## src/rtl/id_stage_pipe.sv

```systemverilog
// RV32I decode stage with a built-in ID/EX output register.
// Decodes the instruction and picks operands from N forwarding ports or the
// register file. Load-use hazards are tracked against the output register and
// a one-entry shadow of the instruction now in EX. The result is presented to
// EX through a valid/ready handshake.
module id_stage_pipe #(
    parameter int XLEN      = 32,
    parameter int FWD_PORTS = 2,
    parameter int REG_AW    = 5
) (
    input  logic                        clk,
    input  logic                        rst,
    input  logic                        in_valid,
    output logic                        in_ready,
    input  logic [XLEN-1:0]             in_pc,
    input  logic [31:0]                 in_inst,
    output logic [REG_AW-1:0]           rf_raddr1,
    output logic [REG_AW-1:0]           rf_raddr2,
    input  logic [XLEN-1:0]             rf_rdata1,
    input  logic [XLEN-1:0]             rf_rdata2,
    input  logic [FWD_PORTS-1:0]        fwd_we,
    input  logic [FWD_PORTS*REG_AW-1:0] fwd_addr,
    input  logic [FWD_PORTS*XLEN-1:0]   fwd_data,
    input  logic                        flush,
    output logic                        out_valid,
    input  logic                        out_ready,
    output logic [XLEN-1:0]             out_pc,
    output logic [XLEN-1:0]             out_imm,
    output logic [XLEN-1:0]             out_rs1_val,
    output logic [XLEN-1:0]             out_rs2_val,
    output logic [3:0]                  out_cls,
    output logic [3:0]                  out_funct,
    output logic [REG_AW-1:0]           out_rd,
    output logic                        out_we,
    output logic                        out_illegal
);

    localparam logic [3:0] CLS_NONE   = 4'd0;
    localparam logic [3:0] CLS_LUI    = 4'd1;
    localparam logic [3:0] CLS_AUIPC  = 4'd2;
    localparam logic [3:0] CLS_JAL    = 4'd3;
    localparam logic [3:0] CLS_JALR   = 4'd4;
    localparam logic [3:0] CLS_BRANCH = 4'd5;
    localparam logic [3:0] CLS_LOAD   = 4'd6;
    localparam logic [3:0] CLS_STORE  = 4'd7;
    localparam logic [3:0] CLS_OPIMM  = 4'd8;
    localparam logic [3:0] CLS_OP     = 4'd9;

    localparam logic [REG_AW-1:0] REG_ZERO = {REG_AW{1'b0}};

    logic [6:0]        opcode_s;
    logic [2:0]        funct3_s;
    logic [REG_AW-1:0] rd_field_s;
    logic [REG_AW-1:0] rs1_s;
    logic [REG_AW-1:0] rs2_s;
    logic [3:0]        cls_s;
    logic [31:0]       imm32_s;
    logic [XLEN-1:0]   imm_s;
    logic              use_rs1_s;
    logic              use_rs2_s;
    logic              writes_s;
    logic              has_f3_s;
    logic              alt_s;
    logic              we_s;
    logic [REG_AW-1:0] rd_s;
    logic [XLEN-1:0]   rs1_val_s;
    logic [XLEN-1:0]   rs2_val_s;
    logic              ld_out_s;
    logic              hazard_s;
    logic              sh_valid_r;
    logic [REG_AW-1:0] sh_rd_r;

    // Youngest matching forwarding port wins; unused or x0 sources read as zero.
    function automatic logic [XLEN-1:0] sel_operand(
        input logic [REG_AW-1:0]           rs,
        input logic                        used,
        input logic [XLEN-1:0]             rf_val,
        input logic [FWD_PORTS-1:0]        we,
        input logic [FWD_PORTS*REG_AW-1:0] addr,
        input logic [FWD_PORTS*XLEN-1:0]   data
    );
        logic [XLEN-1:0] val;
        val = {XLEN{1'b0}};
        if (used && (rs != REG_ZERO)) begin
            val = rf_val;
            for (int i = FWD_PORTS - 1; i >= 0; i--) begin
                if (we[i] && (addr[i*REG_AW +: REG_AW] == rs)) begin
                    val = data[i*XLEN +: XLEN];
                end
            end
        end
        return val;
    endfunction

    assign opcode_s   = in_inst[6:0];
    assign funct3_s   = in_inst[14:12];
    assign rd_field_s = REG_AW'(in_inst[11:7]);
    assign rs1_s      = REG_AW'(in_inst[19:15]);
    assign rs2_s      = REG_AW'(in_inst[24:20]);
    assign rf_raddr1  = rs1_s;
    assign rf_raddr2  = rs2_s;

    // Opcode decode: class, immediate format and register usage.
    always_comb begin
        cls_s     = CLS_NONE;
        imm32_s   = 32'd0;
        use_rs1_s = 1'b0;
        use_rs2_s = 1'b0;
        writes_s  = 1'b0;
        has_f3_s  = 1'b0;
        alt_s     = 1'b0;
        case (opcode_s)
            7'b0110111: begin
                cls_s    = CLS_LUI;
                imm32_s  = {in_inst[31:12], 12'd0};
                writes_s = 1'b1;
            end
            7'b0010111: begin
                cls_s    = CLS_AUIPC;
                imm32_s  = {in_inst[31:12], 12'd0};
                writes_s = 1'b1;
            end
            7'b1101111: begin
                cls_s    = CLS_JAL;
                imm32_s  = {{11{in_inst[31]}}, in_inst[31], in_inst[19:12],
                            in_inst[20], in_inst[30:21], 1'b0};
                writes_s = 1'b1;
            end
            7'b1100111: begin
                cls_s     = CLS_JALR;
                imm32_s   = {{20{in_inst[31]}}, in_inst[31:20]};
                use_rs1_s = 1'b1;
                writes_s  = 1'b1;
                has_f3_s  = 1'b1;
            end
            7'b1100011: begin
                cls_s     = CLS_BRANCH;
                imm32_s   = {{19{in_inst[31]}}, in_inst[31], in_inst[7],
                             in_inst[30:25], in_inst[11:8], 1'b0};
                use_rs1_s = 1'b1;
                use_rs2_s = 1'b1;
                has_f3_s  = 1'b1;
            end
            7'b0000011: begin
                cls_s     = CLS_LOAD;
                imm32_s   = {{20{in_inst[31]}}, in_inst[31:20]};
                use_rs1_s = 1'b1;
                writes_s  = 1'b1;
                has_f3_s  = 1'b1;
            end
            7'b0100011: begin
                cls_s     = CLS_STORE;
                imm32_s   = {{20{in_inst[31]}}, in_inst[31:25], in_inst[11:7]};
                use_rs1_s = 1'b1;
                use_rs2_s = 1'b1;
                has_f3_s  = 1'b1;
            end
            7'b0010011: begin
                cls_s     = CLS_OPIMM;
                imm32_s   = {{20{in_inst[31]}}, in_inst[31:20]};
                use_rs1_s = 1'b1;
                writes_s  = 1'b1;
                has_f3_s  = 1'b1;
                // bit 30 only distinguishes SRLI/SRAI (and SLLI) among immediates
                if ((funct3_s == 3'b001) || (funct3_s == 3'b101)) begin
                    alt_s = in_inst[30];
                end else begin
                    alt_s = 1'b0;
                end
            end
            7'b0110011: begin
                cls_s     = CLS_OP;
                use_rs1_s = 1'b1;
                use_rs2_s = 1'b1;
                writes_s  = 1'b1;
                has_f3_s  = 1'b1;
                alt_s     = in_inst[30];
            end
            default: begin
                cls_s = CLS_NONE;
            end
        endcase
    end

    assign imm_s = XLEN'($signed(imm32_s));
    assign we_s  = writes_s & (rd_field_s != REG_ZERO);
    assign rd_s  = writes_s ? rd_field_s : REG_ZERO;

    // Operand selection from forwarding ports or register file.
    always_comb begin
        rs1_val_s = sel_operand(rs1_s, use_rs1_s, rf_rdata1, fwd_we, fwd_addr, fwd_data);
        rs2_val_s = sel_operand(rs2_s, use_rs2_s, rf_rdata2, fwd_we, fwd_addr, fwd_data);
    end

    // Load-use hazard against the load in the output register or in EX.
    always_comb begin
        ld_out_s = out_valid & (out_cls == CLS_LOAD);
        hazard_s = 1'b0;
        if (in_valid) begin
            hazard_s =
                (use_rs1_s && (rs1_s != REG_ZERO) &&
                 ((ld_out_s && (out_rd == rs1_s)) || (sh_valid_r && (sh_rd_r == rs1_s)))) ||
                (use_rs2_s && (rs2_s != REG_ZERO) &&
                 ((ld_out_s && (out_rd == rs2_s)) || (sh_valid_r && (sh_rd_r == rs2_s))));
        end else begin
            hazard_s = 1'b0;
        end
    end

    assign in_ready = rst & ~hazard_s & (~out_valid | out_ready);

    // ID/EX output register: flush kills, transfer loads, advance leaves a bubble.
    always_ff @(posedge clk or negedge rst) begin
        if (!rst) begin
            out_valid   <= 1'b0;
            out_pc      <= {XLEN{1'b0}};
            out_imm     <= {XLEN{1'b0}};
            out_rs1_val <= {XLEN{1'b0}};
            out_rs2_val <= {XLEN{1'b0}};
            out_cls     <= 4'd0;
            out_funct   <= 4'd0;
            out_rd      <= REG_ZERO;
            out_we      <= 1'b0;
            out_illegal <= 1'b0;
        end else if (flush) begin
            out_valid <= 1'b0;
        end else if (in_valid && in_ready) begin
            out_valid   <= 1'b1;
            out_pc      <= in_pc;
            out_imm     <= imm_s;
            out_rs1_val <= rs1_val_s;
            out_rs2_val <= rs2_val_s;
            out_cls     <= cls_s;
            out_funct   <= {alt_s, (has_f3_s ? funct3_s : 3'd0)};
            out_rd      <= rd_s;
            out_we      <= we_s;
            out_illegal <= (cls_s == CLS_NONE);
        end else if (out_ready) begin
            out_valid <= 1'b0;
        end else begin
            out_valid <= out_valid;
        end
    end

    // Shadow of the instruction that moved into EX, kept only if it is a writing load.
    always_ff @(posedge clk or negedge rst) begin
        if (!rst) begin
            sh_valid_r <= 1'b0;
            sh_rd_r    <= REG_ZERO;
        end else if (out_ready) begin
            sh_valid_r <= out_valid & (out_cls == CLS_LOAD) & out_we;
            sh_rd_r    <= out_rd;
        end else begin
            sh_valid_r <= sh_valid_r;
            sh_rd_r    <= sh_rd_r;
        end
    end

endmodule

```

## config.mk

```make
export PLATFORM = ihp-sg13g2
export DESIGN_NAME = id_stage_pipe
export DESIGN_NICKNAME = d
export VERILOG_FILES = /design/src/rtl/id_stage_pipe.sv
export SDC_FILE = /design/constraint.sdc
export NUM_CORES = 1
export LEC_CHECK = 0
export BUFFER_PORTS_ARGS = -buffer_cell sg13g2_buf_2
export CORE_ASPECT_RATIO = 2
export CORE_UTILIZATION = 30
export DETAILED_ROUTE_END_ITERATION = 8
export HOLD_SLACK_MARGIN = 0.05
export PLACE_DENSITY = 0.57
export SKIP_LAST_GASP = 1
export SLEW_MARGIN = 30
export SYNTH_ARGS = -nofsm -noshare
export SYNTH_HDL_FRONTEND = slang
export SYNTH_SLANG_ARGS = --single-unit
```

## constraint.sdc

```tcl
create_clock -name clk -period 1.6 [get_ports clk]
set_input_delay 0.08 -clock clk [delete_from_list [all_inputs] [get_ports clk]]
set_output_delay 0.08 -clock clk [all_outputs]
set_load 0.03 [all_outputs]
```

==> impl_metrics.tcl, run 1 <==
set metrics [dict create \
    drtIter0Drc 482 \
    viasPerCell 5.821 \
    synth_comb_area_leader "multiplexers" \
    status "finished with violations" \
    crit_start "sh_rd_r[4]" \
    final_common_cell "buf_2" \
    crit_fanout 8 \
    p_leak_nw 2012 \
    vdd_ir_drop_max_v 0.01572 \
    drc 0 \
    syn_area_per_cell_um2 18.59 \
    routed_wl_mm 49.69 \
    grt.overflow.total 0 \
    reg2reg_from "sh_rd_r[4]" \
    initial_core_util_pct 30.56 \
    rows 85 \
    max_slew_margin_pct 88.82 \
    synth_compound_area_share_pct 12.34 \
    grt_pass1_wl_mm 69.54 \
    reg2reg_setup_slack_ps 70 \
    power_density_nw_per_um2 561.5 \
    crit_type "reg2reg" \
    hp-class "in2reg" \
    cts_root_buf "buf_16" \
    placed_cells 1290 \
    violations "max-fanout violations" \
    stdcell_count 1420 \
    synth_cells 857 \
    drv_fanout 1 \
    clk_pin_slew_worst_paths_ps 20 \
    clkLatencyLatePin_ps 310 \
    htree_levels 5 \
    hpwl_mm 41.17 \
    p_clk_share_pct 46.9 \
    power_frac_comb_pct 10.8 \
    finalWorstSetupSlack_ps 71.05 \
    taps 0 \
    p_total_mw 12.93 \
    placed_cell_area_um2 19590 \
    pre_cts_ws_ps -45.40 \
    yosysWarnings 1 \
    cts_tree "done" \
    grt_setup_unrepaired "yes" \
    synth.distinct_cells 31 \
    grt_max_degree 17 \
    finalSetupViolations 0 \
    ant_nets 0 \
    layout_min_cycle_time_ps 1529 \
    cp-end-kind "register" \
    die_h_um 360.9 \
    cts.sinks 150 \
    antenna_found_initial 0 \
    wl_per_cell_um 35.00 \
    synthesis.nets 1066 \
    slew_violations 0 \
    ys_ff_latch 150 \
    synth_area_um2 15930 \
    cap_viol_max_count 0 \
    finish.utilization_pct 44.17 \
    io_pins 364 \
    cts.path.max_buffers 3 \
    internal_power_mw 10.50 \
    hold_viol_final 0 \
    core-area_um2 52130 \
    tightest_slew_ps 280.3 \
    synthMuxAreaShare_pct 20.50 \
    switching_share_pct 18.77 \
    dieArea_um2 71430 \
    p_switching_mw 2.427 \
    crit_arrival_ps 1700 \
    ys_seq_area_share_pct 46.13 \
    layout_common_cells "buf_2 (382), mux2_1 (180), dfrbpq_1 (150), o21ai_1 (108), buf_1 (101)" \
    antenna_cells 0 \
    portBuffers 363 \
    drive_gt1_share_pct 33.52 \
    area_growth_pct 44.56 \
    start_kind "register" \
    grt_pass1_vias 8504 \
    synthSimpleGateAreaFrac_pct 7.313 \
    period_share_pct 95.56 \
    numCtsBuffers 49 \
    die_w_um 197.9 \
    routabilityCongestion 0.5693 \
    reg2regPathDepth 8 \
    clock.fmax_ghz 0.6540 \
    grt_util_all_layers_pct 9.005 \
    fin_nets 1621 \
    fin_skew_ps 15.17 \
    r2r-end "out_imm[20]" \
    vias 8266 \
    endpoint "out_imm[20]" \
    worstPathRequired_ps 1770 \
    pwr-share-seq_pct 42.3 \
    first_pass_iters 5 \
    final_area_um2 23030 \
    synth_xor_area_share_pct 3.645 \
]
## worst max-delay path, cell delays in order (launching register included)
cell and delay (ps):
dfrbpq_1 220, xor2_1 140, nor4_1 70, and3_1 80, o21ai_1 130, and4_2 280, buf_4 170, buf_4 140
mux2_1 170
## flip-flops by register name, indices dropped and copies added, names as in the netlist
register	count
out_cls	4
sh_rd_r	5
out_imm	32
out_rs1_val	32
out_illegal	1
out_we	1
out_rd	5
sh_valid_r	1
out_valid	1
out_rs2_val	32
out_funct	4
out_pc	32
## power by group through the flow
stage	sequential [mW]	clock [mW]	combinational [mW]
finish	5.46	6.07	1.40
global route	5.48	6.29	1.49
CTS	5.47	6.12	1.39
detailed placement	5.50	0	1.29
global placement	5.49	0	1.29
floorplan	5.70	0	0.504
## worst min-delay path by stage
stage,start,to,slack (ps),cells after the start
2_1_floorplan,flush,out_valid,130,1
3_3_place_gp,flush,out_valid,210,2
3_5_place_dp,flush,out_valid,210,2
4_1_cts,rf_rdata2[5],out_rs2_val[5],50,4
5_1_grt,rf_rdata1[5],out_rs1_val[5],50,5
6_report,in_inst[7],out_rd[0],80,3
## synth_stat cells (all sizes together)
master,number,area share (%)
nand2,7,0.32
dfrbpq,150,46
inv,73,2.5
o21ai,108,6.2
buf,85,7.6
and2,23,1.3
or2,3,0.17
nor4,14,1.1
a21oi,72,4.2
and4,2,0.19
a22oi,5,0.34
nor3,5,0.28
nand3b,3,0.24
nor2,13,0.59
xor2,28,2.6
xnor2,12,1.1
and3,3,0.24
nor2b,5,0.28
a21o,21,1.7
nand3,38,2.2
nand4,2,0.14
mux2,180,21
nand2b,5,0.28
## metrics by stage
| stage | setup TNS [ps] | hold WS [ps] |
|---|---|---|
| floorplan | 0 | 132.7 |
| global placement | -159.5 | 206.6 |
| detailed placement | -385.6 | 210.6 |
| CTS | 0 | 51.16 |
| global route | -56.52 | 53.38 |
| finish | 0 | 83.66 |
## per-layer routing
metal / routed length [um] / global-route usage, % / vias up
Metal1: - / - / 4203
Metal2: 27190 / 23.48 / 3841
Metal3: 21010 / 13.39 / 220
Metal4: 1472 / 0.1088 / 2
Metal5: 22 / 0 / -
## what timing repair did
action,4_1_cts,5_1_grt
resized for setup,0,4
hold buffers,60,8
hold endpoints to repair,69,8
setup buffers,0,3
endpoints found under the setup margin,0,23
## layout make-up
type / count / area [um2]
inverter: 73 / 399.2
clock inverter: 10 / 54.43
sequential: 150 / 7348
clock buffer: 49 / 2223
multi-input combinational: 549 / 6987
timing repair buffer: 589 / 6015
fill: 3132 / 29100
## kinds of logic (layout without fill, tap and decap cells)
kind of cell | count (synthesis) | count (layout)
AOI/OAI and AO/OA | 206 | 206
muxes | 180 | 180
buffers and inverters | 158 | 721
DFF | 150 | 150
and+or+nand+nor | 123 | 123
xor gates and xnor gates | 40 | 40
Note: power is estimated with default switching activity, not from simulation.
==> run 2, diff against run 1 <==
--- a/config.mk
+++ b/config.mk
@@ -12,7 +12,7 @@
 export HOLD_SLACK_MARGIN = 0.05
 export PLACE_DENSITY = 0.57
 export SKIP_LAST_GASP = 1
-export SLEW_MARGIN = 30
+export SLEW_MARGIN = 0
 export SYNTH_ARGS = -nofsm -noshare
 export SYNTH_HDL_FRONTEND = slang
 export SYNTH_SLANG_ARGS = --single-unit
==> constraint.sdc (replaced) <==
create_clock -name clk -period 1.8 [get_ports clk]
set_input_delay 0 -clock clk [delete_from_list [all_inputs] [get_ports clk]]
set_output_delay 0 -clock clk [all_outputs]
set_load 0.03 [all_outputs]
==> impl_metrics.tcl, run 2 (same netlist as run 1, synthesis figures left out) <==
set metrics [dict create \
    finalSetupViolations 0 \
    max_slew_margin_pct 83.68 \
    status "finished with violations" \
    finalWorstSetupSlack_ps 12.91 \
    p_leak_nw 2001 \
    antenna_found_initial 0 \
    crit_arrival_ps 1970 \
    htree_levels 5 \
    finish.utilization_pct 45.01 \
    drtIter0Drc 515 \
    routed_wl_mm 49.06 \
    grt_pass1_wl_mm 69.18 \
    grt_max_degree 17 \
    grt_pass1_vias 8586 \
    p_total_mw 11.49 \
    viasPerCell 5.851 \
    period_share_pct 99.28 \
    crit_type "in2reg" \
    power_density_nw_per_um2 489.9 \
    pre_cts_ws_ps 65.90 \
    endpoint "out_rs2_val[8]" \
    clk_pin_slew_worst_paths_ps 20 \
    io_pins 364 \
    portBuffers 363 \
    cts_root_buf "buf_16" \
    critPathMaxStageDelay_ps 390 \
    rows 85 \
    die_w_um 197.9 \
    hp-class "in2reg" \
    crit_start "in_inst[22]" \
    worstPathRequired_ps 1980 \
    ant_nets 0 \
    antenna_cells 0 \
    die_h_um 360.9 \
    grt_setup_unrepaired "no" \
    slowest_stage "dlygate4sd3_1" \
    vias 8490 \
    numCtsBuffers 49 \
    cts_setup_buffers 0 \
    dieArea_um2 71430 \
    fin_nets 1652 \
    hpwl_mm 40.00 \
    tightest_slew_ps 409.3 \
    slew_violations 0 \
    cts_hold_buf 108 \
    crit_fanout 8 \
    fin_skew_ps 20.11 \
    taps 0 \
    reg2regPathDepth 9 \
    drive_gt1_share_pct 31.36 \
    start_kind "input port" \
    cts_tree "done" \
    wl_per_cell_um 33.81 \
    reg2reg_from "sh_rd_r[2]" \
    layout_min_cycle_time_ps 1787 \
    r2r-end "out_imm[6]" \
    clock.fmax_ghz 0.5596 \
    tns_ps 0 \
    placed_cell_area_um2 19050 \
    cp_cell_sequence "buf_2 -> buf_1 -> xor2_1 -> nor4_2 -> buf_2 -> buf_1 -> nand3_1 -> o21ai_1 -> a21oi_1 -> dlygate4sd3_1 -> mux2_1" \
    routabilityCongestion 0.5762 \
    cts_resized 0 \
    final_area_um2 23460 \
    initial_core_util_pct 30.56 \
    drv_fanout 1 \
    first_pass_iters 5 \
    hold_viol_final 0 \
    grt.overflow.total 0 \
    cts.sinks 150 \
    cap_viol_max_count 0 \
    vdd_ir_drop_max_v 0.01359 \
    layout_common_cells "buf_2 (391), mux2_1 (180), dfrbpq_1 (150), dlygate4sd3_1 (131), o21ai_1 (108)" \
    area_growth_pct 47.31 \
    clkLatencyLatePin_ps 300 \
    reg2reg_setup_slack_ps 100 \
    violations "max-fanout violations" \
    cts.path.max_buffers 3 \
    drc 0 \
    cp-end-kind "register" \
    core-area_um2 52130 \
    grt_util_all_layers_pct 8.851 \
    final_common_cell "buf_2" \
]
## run 2: changes by cell type in the layout (fill, tap and decap cells not counted)
cell / change
buf_1: -12
buf_2: +9
buf_4: -12
buf_8: -17
dlygate4sd3_1: +63
nor4_1: +1
nor4_2: -1
## run 2: cell type report
class	instances	area (um2)
multi-input cells	549	6976
flip-flops and latches	150	7348
repair buffers	620	6463
fillers	3056	28660
inverters	73	399.2
clock buffers	49	2223
clock inverters	10	54.43
## run 2: power by group
| part | total, mW | switching [mW] | internal (mW) |
|---|---|---|---|
| Clock | 5.36 | 1.41 | 3.95 |
| Sequential | 4.86 | 0.0759 | 4.78 |
| Combinational | 1.27 | 0.645 | 0.629 |
| Total | 11.5 | 2.13 | 9.36 |
## run 2: worst max-delay path, delay by kind of cell
kind / cells / cell delay (ps)
xor+xnor: 1 / 120
simple gates: 2 / 510
buf+inv: 5 / 1060
compound gates: 2 / 150
mux: 1 / 110
## run 2: how the worst min path moves through the flow
stage	cells after the start	endpoint	from
after floorplan	1	out_valid	flush
after global placement	2	out_valid	flush
after detailed placement	2	out_valid	flush
after CTS	5	out_rs1_val[8]	rf_rdata1[8]
after global routing	5	out_rs1_val[13]	fwd_data[45]
final	4	out_rs2_val[12]	rf_rdata2[12]
## run 2: stage by stage
stage	instances	hold WS (ps)
3_3_place_gp	1259	134.7
3_5_place_dp	1261	141.6
6_report	1451	81.11
5_1_grt	1451	54.96
4_1_cts	1428	53.22
2_1_floorplan	857	52.72
## run 2: per-layer routing
metal	vias up	routed length (um)	GRT usage, %
Metal5	-	0	0
Metal4	0	1841	0.2660
Metal3	233	21240	13.46
Metal2	3997	25970	22.54
Metal1	4260	-	-
==> run 3, diff against run 2 <==
--- a/config.mk
+++ b/config.mk
@@ -11,6 +11,7 @@
 export DETAILED_ROUTE_END_ITERATION = 8
 export HOLD_SLACK_MARGIN = 0.05
 export PLACE_DENSITY = 0.57
+export RECOVER_POWER = 50
 export SKIP_LAST_GASP = 1
 export SLEW_MARGIN = 0
 export SYNTH_ARGS = -nofsm -noshare
==> impl_metrics.tcl, run 3 (same netlist as run 1, synthesis figures left out) <==
set metrics [dict create \
    status "finished with violations" \
    violations "max-fanout violations" \
    wl_per_cell_um 33.71 \
    hpwl_mm 40.00 \
    period_share_pct 98.88 \
    vias 8491 \
    critPathMaxStageDelay_ps 390 \
    clock.fmax_ghz 0.5619 \
    htree_levels 5 \
    cts_setup_buffers 0 \
    grt.overflow.total 0 \
    wl_metal2_mm 26.08 \
    cap_viol_max_count 0 \
    drv_fanout 1 \
    cp_cell_sequence "buf_2 -> buf_1 -> xor2_1 -> nor4_2 -> buf_2 -> buf_1 -> nand3_1 -> o21ai_1 -> a21oi_1 -> dlygate4sd3_1 -> mux2_1" \
    crit_arrival_ps 1960 \
    die_w_um 197.9 \
    hp-class "in2reg" \
    fin_nets 1652 \
    drive_gt1_share_pct 20.40 \
    hold_depth 4 \
    rows 85 \
    grt_max_degree 17 \
    grt_util_all_layers_pct 8.851 \
    metal4WireLength_mm 1.599 \
    cts_resized 0 \
    p_leak_nw 1993 \
    worstHoldStart "rf_rdata2[12]" \
    slowest_stage "dlygate4sd3_1" \
    vdd_ir_drop_max_v 0.01364 \
    multi_input_area_um2 6976 \
    antenna_found_initial 0 \
    grt_pass1_wl_mm 69.18 \
    io_pins 364 \
    numCtsBuffers 49 \
    area_growth_pct 45.49 \
    power_density_nw_per_um2 493.7 \
    layout_common_cells "buf_1 (248), buf_2 (232), mux2_1 (180), dfrbpq_1 (150), dlygate4sd3_1 (131)" \
    viasPerCell 5.852 \
    cts.path.max_buffers 3 \
    max_slew_margin_pct 83.67 \
    slew_violations 0 \
    portBuffers 363 \
    worstPathRequired_ps 1980 \
    cp-end-kind "register" \
    first_pass_iters 4 \
    initial_core_util_pct 30.56 \
    cts.sinks 150 \
    antenna_cells 0 \
    dieArea_um2 71430 \
    fill_cells 3156 \
    hold_viol_final 0 \
    reg2reg_from "sh_rd_r[2]" \
    ant_nets 0 \
    tightest_slew_ps 409.4 \
    cts_tree "done" \
    die_h_um 360.9 \
    core-area_um2 52130 \
    finalSetupViolations 0 \
    routabilityCongestion 0.5762 \
    final_common_cell "buf_1" \
    cts_root_buf "buf_16" \
    crit_family "buffers and inverters" \
    grt_setup_unrepaired "no" \
    tns_ps 0 \
    clkLatencyLatePin_ps 300 \
    r2r-end "out_imm[6]" \
    hold_end "out_rs2_val[12]" \
    p_total_mw 11.44 \
    drc 0 \
    worst-path-buf-inv 5 \
    crit_fanout 8 \
    seq_area_um2 7348 \
    metal3WireLength_mm 21.23 \
    clk_pin_slew_worst_paths_ps 20 \
    cts_hold_buf 108 \
    layout_min_cycle_time_ps 1780 \
    crit_type "in2reg" \
    taps 0 \
    reg2regPathDepth 9 \
    drtIter0Drc 469 \
    reg2reg_setup_slack_ps 100 \
    fin_skew_ps 19.81 \
    routed_wl_mm 48.91 \
    start_kind "input port" \
    grt_pass1_vias 8586 \
]
## run 3: changes by cell type in the layout (fill, tap and decap cells not counted)
cell   before  now
buf_1      89  248
buf_2     391  232
## run 3: worst max-delay path by stage
stage	from	endpoint	slack (ps)	cells past startpoint
4_1_cts	in_inst[22]	out_rs2_val[3]	80	11
3_5_place_dp	sh_rd_r[2]	out_imm[27]	70	9
2_1_floorplan	out_cls[3]	out_cls[2]	400	9
5_1_grt	in_inst[22]	out_rs2_val[8]	6	11
3_3_place_gp	in_inst[22]	out_rs2_val[10]	120	10
6_report	in_inst[22]	out_rs2_val[8]	20	11
## run 3: layout make-up
cell class | count | area share [%]
clock inverter | 10 | 0.2349
sequential | 150 | 31.71
timing repair buffer | 620 | 26.64
inverter | 73 | 1.722
multi-input combinational | 549 | 30.10
clock buffer | 49 | 9.591
## run 3: metal layers
layer   track usage [%]  vias up  part of all wire (%)
Metal1                -     4264                     -
Metal5                0        -                     0
Metal3            13.46      227                    43
Metal4           0.2660        0                   3.3
Metal2            22.54     4000                    53
## run 3: metrics by stage
| step | utilization, % | setup WS [ps] | area, um2 | hold WS (ps) | instances |
|---|---|---|---|---|---|
| global placement | 36.51 | 116.2 | 19030 | 134.7 | 1259 |
| detailed placement | 36.54 | 65.90 | 19050 | 141.6 | 1261 |
| floorplan | - | 403.1 | 15930 | 52.72 | 857 |
| global route | 44.46 | 6.191 | 23180 | 54.96 | 1451 |
| finish | 44.46 | 20.20 | 23180 | 85.19 | 1451 |
| CTS | 44.29 | 84.19 | 23090 | 53.22 | 1428 |
## run 3: report_power, final
part	switching (mW)	internal, mW	total (mW)
registers	0.0739	4.78	4.85
logic	0.642	0.583	1.22
clock network	1.41	3.95	5.36
## run 3: tightest hold or removal path: stages
cell and delay [ps]:
buf_2 50, o21ai_1 60, a21oi_1 100, mux2_1 100
